==> src/rtl/midi_message_sender.sv <==
// MIDI OUT transmitter: accepts one channel-voice message per valid/ready
// handshake, optionally elides a repeated status byte (running status) and
// shifts the resulting 1-3 byte sequence out as 8N1 UART frames on MIDI_TX.
module midi_message_sender #(
   parameter int unsigned CLK_FREQ_HZ    = 25000000,
   parameter int unsigned BAUD           = 31250,
   parameter int unsigned RUNNING_STATUS = 1
) (
   input  logic       clk,
   input  logic       rst_n,
   input  logic       msg_valid,
   output logic       msg_ready,
   input  logic [3:0] msg_status,
   input  logic [3:0] msg_channel,
   input  logic [6:0] msg_data0,
   input  logic [6:0] msg_data1,
   output logic       MIDI_TX,
   output logic       msg_done,
   output logic       msg_error
);

   localparam int unsigned BIT_TICKS = CLK_FREQ_HZ / BAUD;
   localparam int unsigned TickW     = (BIT_TICKS > 1) ? $clog2(BIT_TICKS) : 1;
   localparam logic [TickW-1:0] TickMax = TickW'(BIT_TICKS - 1);

   typedef enum logic [1:0] {
      StIdle,
      StStart,
      StData,
      StStop
   } state_e;

   // Control and datapath state
   state_e           state_q, state_d;
   logic [TickW-1:0] tick_q, tick_d;
   logic [2:0]       bit_q, bit_d;
   logic [1:0]       byte_idx_q, byte_idx_d;
   logic [1:0]       last_idx_q, last_idx_d;
   logic [2:0][7:0]  frame_q, frame_d;
   logic [7:0]       last_status_q, last_status_d;

   // Registered outputs
   logic tx_q, tx_d;
   logic ready_q, ready_d;
   logic done_q, done_d;
   logic error_q, error_d;

   // Decoded conditions
   logic       tick_end;
   logic       last_stop_end;
   logic       can_accept;
   logic       accept;
   logic       msg_supported;
   logic       msg_two_data;
   logic       skip_status;
   logic [7:0] status_byte;
   logic [7:0] data0_byte;
   logic [7:0] data1_byte;

   assign tick_end      = (tick_q == TickMax);
   assign last_stop_end = (state_q == StStop) && tick_end && (byte_idx_q == last_idx_q);
   // The edge that completes the final stop bit also serves as an acceptance
   // edge, so a waiting message starts with no idle gap on the line.
   assign can_accept    = (state_q == StIdle) || last_stop_end;
   assign accept        = msg_valid && can_accept;
   assign msg_supported = msg_status[3] && (msg_status != 4'hF);
   assign msg_two_data  = (msg_status != 4'hC) && (msg_status != 4'hD);
   assign status_byte   = {msg_status, msg_channel};
   assign data0_byte    = {1'b0, msg_data0};
   assign data1_byte    = {1'b0, msg_data1};
   // last_status_q resets to 0x00, which never matches a real status byte
   assign skip_status   = (RUNNING_STATUS != 0) && (status_byte == last_status_q);

   // State register: control, counters, captured frame bytes and last status
   always_ff @(posedge clk or negedge rst_n) begin
      if (!rst_n) begin
         state_q       <= StIdle;
         tick_q        <= '0;
         bit_q         <= '0;
         byte_idx_q    <= '0;
         last_idx_q    <= '0;
         frame_q       <= '0;
         last_status_q <= 8'h00;
      end else begin
         state_q       <= state_d;
         tick_q        <= tick_d;
         bit_q         <= bit_d;
         byte_idx_q    <= byte_idx_d;
         last_idx_q    <= last_idx_d;
         frame_q       <= frame_d;
         last_status_q <= last_status_d;
      end
   end

   // Next-state logic: bit timing, frame sequencing and message capture
   always_comb begin
      state_d       = state_q;
      tick_d        = tick_q;
      bit_d         = bit_q;
      byte_idx_d    = byte_idx_q;
      last_idx_d    = last_idx_q;
      frame_d       = frame_q;
      last_status_d = last_status_q;

      unique case (state_q)
         StIdle: begin
            tick_d = '0;
         end
         StStart: begin
            if (tick_end) begin
               tick_d  = '0;
               bit_d   = 3'd0;
               state_d = StData;
            end else begin
               tick_d = tick_q + TickW'(1);
            end
         end
         StData: begin
            if (tick_end) begin
               tick_d = '0;
               if (bit_q == 3'd7) begin
                  state_d = StStop;
               end else begin
                  bit_d = bit_q + 3'd1;
               end
            end else begin
               tick_d = tick_q + TickW'(1);
            end
         end
         StStop: begin
            if (tick_end) begin
               tick_d = '0;
               if (byte_idx_q == last_idx_q) begin
                  state_d = StIdle;
               end else begin
                  byte_idx_d = byte_idx_q + 2'd1;
                  state_d    = StStart;
               end
            end else begin
               tick_d = tick_q + TickW'(1);
            end
         end
      endcase

      // Unsupported messages are consumed without touching any state
      if (accept && msg_supported) begin
         state_d    = StStart;
         tick_d     = '0;
         bit_d      = 3'd0;
         byte_idx_d = 2'd0;
         if (skip_status) begin
            frame_d[0] = data0_byte;
            frame_d[1] = data1_byte;
            frame_d[2] = 8'h00;
            last_idx_d = msg_two_data ? 2'd1 : 2'd0;
         end else begin
            frame_d[0]    = status_byte;
            frame_d[1]    = data0_byte;
            frame_d[2]    = data1_byte;
            last_idx_d    = msg_two_data ? 2'd2 : 2'd1;
            last_status_d = status_byte;
         end
      end
   end

   // Output logic: outputs are precomputed from the next state and registered
   always_comb begin
      tx_d = 1'b1;
      unique case (state_d)
         StIdle:  tx_d = 1'b1;
         StStart: tx_d = 1'b0;
         StData:  tx_d = frame_d[byte_idx_d][bit_d];
         StStop:  tx_d = 1'b1;
      endcase
      ready_d = (state_d == StIdle);
      done_d  = last_stop_end;
      error_d = accept && !msg_supported;
   end

   // Output registers
   always_ff @(posedge clk or negedge rst_n) begin
      if (!rst_n) begin
         tx_q    <= 1'b1;
         ready_q <= 1'b1;
         done_q  <= 1'b0;
         error_q <= 1'b0;
      end else begin
         tx_q    <= tx_d;
         ready_q <= ready_d;
         done_q  <= done_d;
         error_q <= error_d;
      end
   end

   assign MIDI_TX   = tx_q;
   assign msg_ready = ready_q;
   assign msg_done  = done_q;
   assign msg_error = error_q;

endmodule

==> config.mk <==
export PLATFORM = ihp-sg13g2
export DESIGN_NAME = midi_message_sender
export DESIGN_NICKNAME = d
export VERILOG_FILES = /design/src/rtl/midi_message_sender.sv
export SDC_FILE = /design/constraint.sdc
export NUM_CORES = 1
export LEC_CHECK = 0
export BUFFER_PORTS_ARGS = -buffer_cell sg13g2_buf_2
export CAP_MARGIN = 20
export CORE_UTILIZATION = 30
export DETAILED_ROUTE_END_ITERATION = 12
export MAX_ROUTING_LAYER = Metal4
export PLACE_DENSITY = 0.47
export REMOVE_ABC_BUFFERS = 1
export SYNTH_ARGS = -nofsm -noshare
export SYNTH_HDL_FRONTEND = slang
export SYNTH_SLANG_ARGS = --single-unit
==> constraint.sdc <==
create_clock -name clk -period 2.5 [get_ports clk]
set_clock_uncertainty 0.15 [all_clocks]
set_input_delay 0.625 -clock clk [delete_from_list [all_inputs] [get_ports clk]]
set_output_delay 0.625 -clock clk [all_outputs]
set_load 0.02 [all_outputs]
Yosys cells after proc, flatten, opt, wreduce, memory -nomap -nowiden:

Cells that the tools add are included.

* word-level logic and storage cells: 75
* output and inout port bits: 4
* input bits: 25
* register bits after elaboration: 55

* muxes and demuxes: 29
* bitwise logic cells: 1
* $lt $le $gt $ge: 2
* $add $sub $neg: 3
* equality and inequality tests: 13
* reductions and logical operators: 14

Operator list (number)
* $mux W24: 1
* $mux W23: 1
* $mux W2: 11
* $mux W10: 2
* $pmux W10 S2: 1
* $bmux W8 S2: 1
* $mux W3: 4
* $ne A4 B4 Y1 const B: 3
* $add A10 B1 Y10 const B: 1
* $eq A10 B10 Y1 const B: 1
* $eq A2 B2 Y1 const B: 4
* $eq A8 B8 Y1: 1
* $mux W8: 1
* $logic_and A1 B1 Y1: 7
* $pmux W2 S3: 1
* $pmux W3 S2: 1
* $eq A2 B1 Y1 const B: 2
* $logic_not A2 Y1: 2
* $lt A3 B4 Y1 const B: 1
* $add A3 B1 Y3 const B: 1
* $bmux W1 S3: 1
* $eq A3 B3 Y1 const B: 1
* $lt A2 B3 Y1 const B: 1
* $mux W1: 3
* 9 further kinds: 9

Depth between registers and ports, before layout:

* depth in word-level cells: 12
* mapped depth: 10
* depth with buffers taken out: 9

Worst setup path before layout:

No wires, ideal clock.

* kind: input port to flip-flop
* start: input msg_status[0]
* end: register tx_q (netlist: MIDI_TX)
* stages on the path: 8
* data required time: 2.233 ns
* library setup time: 0.117 ns
* path buffers: 0
* path slack: 0.525 ns
* arrival: 1.708 ns
* cells stage by stage: xor2_1 nor4_1 nand2_1 mux2_1 mux2_1 or2_1 a221oi_1 a21o_1

* cells in the longest elaborated chain, start to end: 9
* elaborated cells on any way between the ends: 19
* those cells by class: 5 x eq/ne; 10 x mux; 4 x reduce/logical

RTL lines
* start, declared: line 13 `input logic [3:0] msg_status,`
* $ne A4 B4 Y1: line 66 `assign msg_supported = msg_status[3] && (msg_status != 4'hF);`
* $logic_and A1 B1 Y1: line 66
* $logic_and A1 B1 Y1: line 146 `if (accept && msg_supported) begin`
* $mux W24 or $mux W2 (tied branches): line 146
* $bmux W8 S2: line 172 `StData: tx_d = frame_d[byte_idx_d][bit_d];`
* $mux W8 (implied by the code): line 172
* $bmux W1 S3: line 172
* $mux W1 (implied by the code): line 172
* $pmux W1 S3 *: line 169 `unique case (state_d)`
* end signal, assigned: line 188 `tx_q <= tx_d;`
* end, declared: line 43 `logic tx_q, tx_d;`

Every way passes the cells marked *; elsewhere a longest branch is shown, timed or not. The select of a mux whose other input is x is not followed.
A chain may end at the register's enable or synchronous reset.

Worst setup path in the final report:

* start: register tick_q[0]
* end: register tx_q (netlist: MIDI_TX)

* cells in the longest elaborated chain, start to end: 12
* elaborated cells on any way between the ends: 29
* those cells by class: 4 x eq/ne; 18 x mux; 7 x reduce/logical

RTL lines
* start, declared: line 35 `logic [TickW-1:0] tick_q, tick_d;`
* start signal, assigned: line 86 `tick_q <= tick_d;`
* $eq A10 B10 Y1 *: line 60 `assign tick_end = (tick_q == TickMax);`
* $logic_and A1 B1 Y1 (2 in series): line 61 `assign last_stop_end = (state_q == StStop) && tick_end && (byte_idx_q == last_idx_q);`
* $logic_or A1 B1 Y1: line 64 `assign can_accept = (state_q == StIdle) || last_stop_end;`
* $logic_and A1 B1 Y1: line 65 `assign accept = msg_valid && can_accept;`
* $logic_and A1 B1 Y1: line 146
* $mux W24 or $mux W2 (tied branches): line 146
* $bmux W8 S2: line 172
* $mux W8 (implied by the code): line 172
* $bmux W1 S3: line 172
* $mux W1 (implied by the code): line 172
* $pmux W1 S3 *: line 169

Marks and branches as above.

==> metrics <==
outcome finished clean; relative slew slack 0.8831; Max Freq about 480 MHz; RSZ-0062 raised after global routing no; cell taking the most area after synthesis dfrbpq_1; initial antenna violation count 0; register area share after synthesis 0.4988; worst-margin pin slew ~0.3 ns; root buffer cell buf_4; number of hold buffers added after CTS 0; row cnt 35; CTS tree built; syn avg cell area 17.89 um^2; Die H between 150 and 200 um; # clock sinks 55; Top FF cell, synth dfrbpq_1; switching power 219.5 uW; fin area ~0.0059 mm^2; RePlAce Congestion about 0.60; Int Power between 1 and 1.5 mW; Die X 169.2 um; Antenna Nets Post-Route 0; final wirelength 9524 um; hpwl dp roughly 7500 um; post-CTS setup buffers 0; placed instance area ~0.0058 mm^2; Worst setup startpoint tick_q[0]$_DFF_PN0_; leakage between 700 and 800 nW; via count roughly 2200; vias in the first global route ~2400; Clock Path Buffers 2; 1st-iter DRT viols 91; power share of the combinational group 0.030; synth top area cells dfrbpq_1, mux2_1, xor2_1; total global-route track usage 0.06694; Clock transition at path regs roughly 0.050 ns; Clock Latency Late Sink 0.24 ns; Max IR drop VDD roughly 2.8 mV; max-fanout violation count 0; Tapcells 0; setup TNS 0 ns; largest family of logic cells by synthesized area simple AND/OR/NAND/NOR gates; critical path required time between 2 and 2.5 ns; Worst Path Class, Setup reg2reg; n_diodes 0; port bufs 28; largest net degree at the start of global routing 9; depth of the CTS H-tree 3; arrival time at the worst endpoint between 2 and 2.5 ns; Core ar. ~0.018 mm^2; Num CTS Buffers 9; Synth top area share 0.4988; Simple-Gate Fraction of Synth Area 0.1911; Synth Register Bits between 50 and 60; CTS resizes 0; xor and xnor area share after synthesis 0.05912; reg2reg start tick_q[0]$_DFF_PN0_; hold_sp frame_q[15]$_DFF_PN0_; aggregate global routing overflow 0; # setup viols final 0; area grow syn2layout 9.137%; Hold Path Class reg2reg; full die area between 0.02 and 0.03 mm^2; routed len/inst roughly 27 um; Post-Syn Area ~0.0054 mm^2; clock power share 0.217; Design Power between 1.5 and 2 mW; CP Launch Type flip-flop; pwr dens roughly 260 mW/mm^2; Seq pwr share 0.752; Yosys Warn Count 1; period utilisation layout 0.8284; global-route wire length before repair around 15000 um; Fin. Hold Viols 0; share of cells above drive strength 1 0.1204; first-pass detailed-route iteration total 4; I/O Pins 29; min cycle time layout ~2.1 ns; MaxCap Viol Count 0; compound-gate portion of the synthesized area 0.06683; post-synthesis cell count roughly 300; final max-slew violation count 0; Crit. End Element flip-flop; mux cell area share after synthesis 0.1381; DRC 0; switching part of the total 0.1451; Initial Utilization 0.3049; Synth cell types 30; count of nets after finishing between 300 and 400; Vias/cell between 6 and 7; worst-path fanout max 6
area by class of cell:
type | count | area (um^2)
Clock inverter | 1 | 5.443
Inverter | 23 | 125.2
Sequential cell | 55 | 2694
Fill cell | 1173 | 11820
Multi-Input combinational cell | 210 | 2459
Timing Repair Buffer | 59 | 480.8
Clock buffer | 9 | 130.6
state kept, by name, summed over array words and instances (netlist names):
name and count:
MIDI_TX 1, tick_q 10, byte_idx_q 2, state_q 2, msg_ready 1, last_idx_q 2
frame_q 24, last_status_q 8, msg_done 1, bit_q 3, msg_error 1
critical path, stage by stage, from the launching register on:
cell and delay (ns):
dfrbpq_1 0.23, nand4_1 0.21, buf_1 0.16, nor4_2 0.19, mux2_2 0.27, and2_1 0.16
mux2_1 0.19, a21oi_1 0.09, a221oi_1 0.17, a21o_1 0.13
cell usage after synthesis, types with 8 or more instances:
library cell  count
dfrbpq_1         55
mux2_1           40
inv_1            23
nor2_1           21
nand2_1          19
nand3_1          19
o21ai_1          15
xor2_1           13
a21oi_1          12
xnor2_1           9
buf_1             8
metrics by stage:
stage          utilization  std cells  hold WS [ns]  setup WS (ns)
2_1_floorplan            -        288        0.1058        -0.8078
3_3_place_gp        0.3250        347        0.1184         0.1832
3_5_place_dp        0.3250        347        0.1199         0.2003
4_1_cts             0.3327        357        0.1361         0.3868
5_1_grt             0.3327        357        0.1436         0.2357
6_report            0.3327        357        0.1353         0.4290
layer usage:
layer | up-vias | routed length (um) | global-route usage | share of wire
Metal1 | 1191 | - | - | -
Metal2 | 1026 | 4989 | 0.1170 | 0.52
Metal3 | 14 | 4453 | 0.07988 | 0.47
Metal4 | 0 | 81 | 0 | 0.0085
Metal5 | - | 0 | - | 0
power groups by stage:
stage | Clock [mW] | Combinational [mW] | Sequential, mW
after floorplan | 0 | 0.0122 | 1.16
after global placement | 0 | 0.0473 | 1.15
after detailed placement | 0 | 0.0473 | 1.15
after CTS | 0.341 | 0.0475 | 1.14
after global routing | 0.374 | 0.0522 | 1.14
final | 0.329 | 0.0461 | 1.14
final timing paths:
kind	depth (start not counted)	slack [ns]	to
setup reg to reg	9	0.43	MIDI_TX$_DFF_PN1_
setup / recovery	9	0.43	MIDI_TX$_DFF_PN1_
max in group asynchronous	3	1.17	frame_q[5]$_DFF_PN0_
min in group asynchronous	1	0.46	frame_q[1]$_DFF_PN0_
hold / removal	1	0.14	frame_q[15]$_DFF_PN0_
hold reg to reg	1	0.14	frame_q[15]$_DFF_PN0_
logic make-up after synthesis:
family                 after synthesis
AND/OR/NAND/NOR                    111
flip-flops                          55
multiplexers                        41
buffers and inverters               37
AO/OA/AOI/OAI                       36
XOR/XNOR                            22
cells in the final DEF, fill, tap and decap left out:
| cell type | netlist | routed |
|---|---|---|
| or4_1 | 2 | 2 |
| buf_4 | 2 | 9 |
| nor4_1 | 6 | 6 |
| inv_1 | 23 | 24 |
| dfrbpq_1 | 55 | 55 |
| nor2_1 | 21 | 21 |
| mux2_1 | 40 | 40 |
| and2_1 | 6 | 6 |
| a21oi_1 | 12 | 12 |
| buf_1 | 8 | 30 |
| nand3b_1 | 3 | 3 |
| nand3_1 | 19 | 19 |
| nor3_1 | 6 | 6 |
| a221oi_1 | 3 | 3 |
| a22oi_1 | 2 | 2 |
| o21ai_1 | 15 | 15 |
| or3_1 | 3 | 3 |
| nor4_2 | 2 | 2 |
| xor2_1 | 13 | 13 |
| mux2_2 | 1 | 1 |
| nand2b_1 | 2 | 2 |
| nor2b_1 | 6 | 6 |
| nand2_1 | 19 | 19 |
| xnor2_1 | 9 | 9 |
| buf_2 | 4 | 29 |
| and3_1 | 4 | 4 |
| a21o_1 | 4 | 4 |
| nand2_2 | 2 | 2 |
| or2_1 | 4 | 4 |
| nand4_1 | 6 | 6 |
No activity file was read; power rests on OpenSTA's default activity.
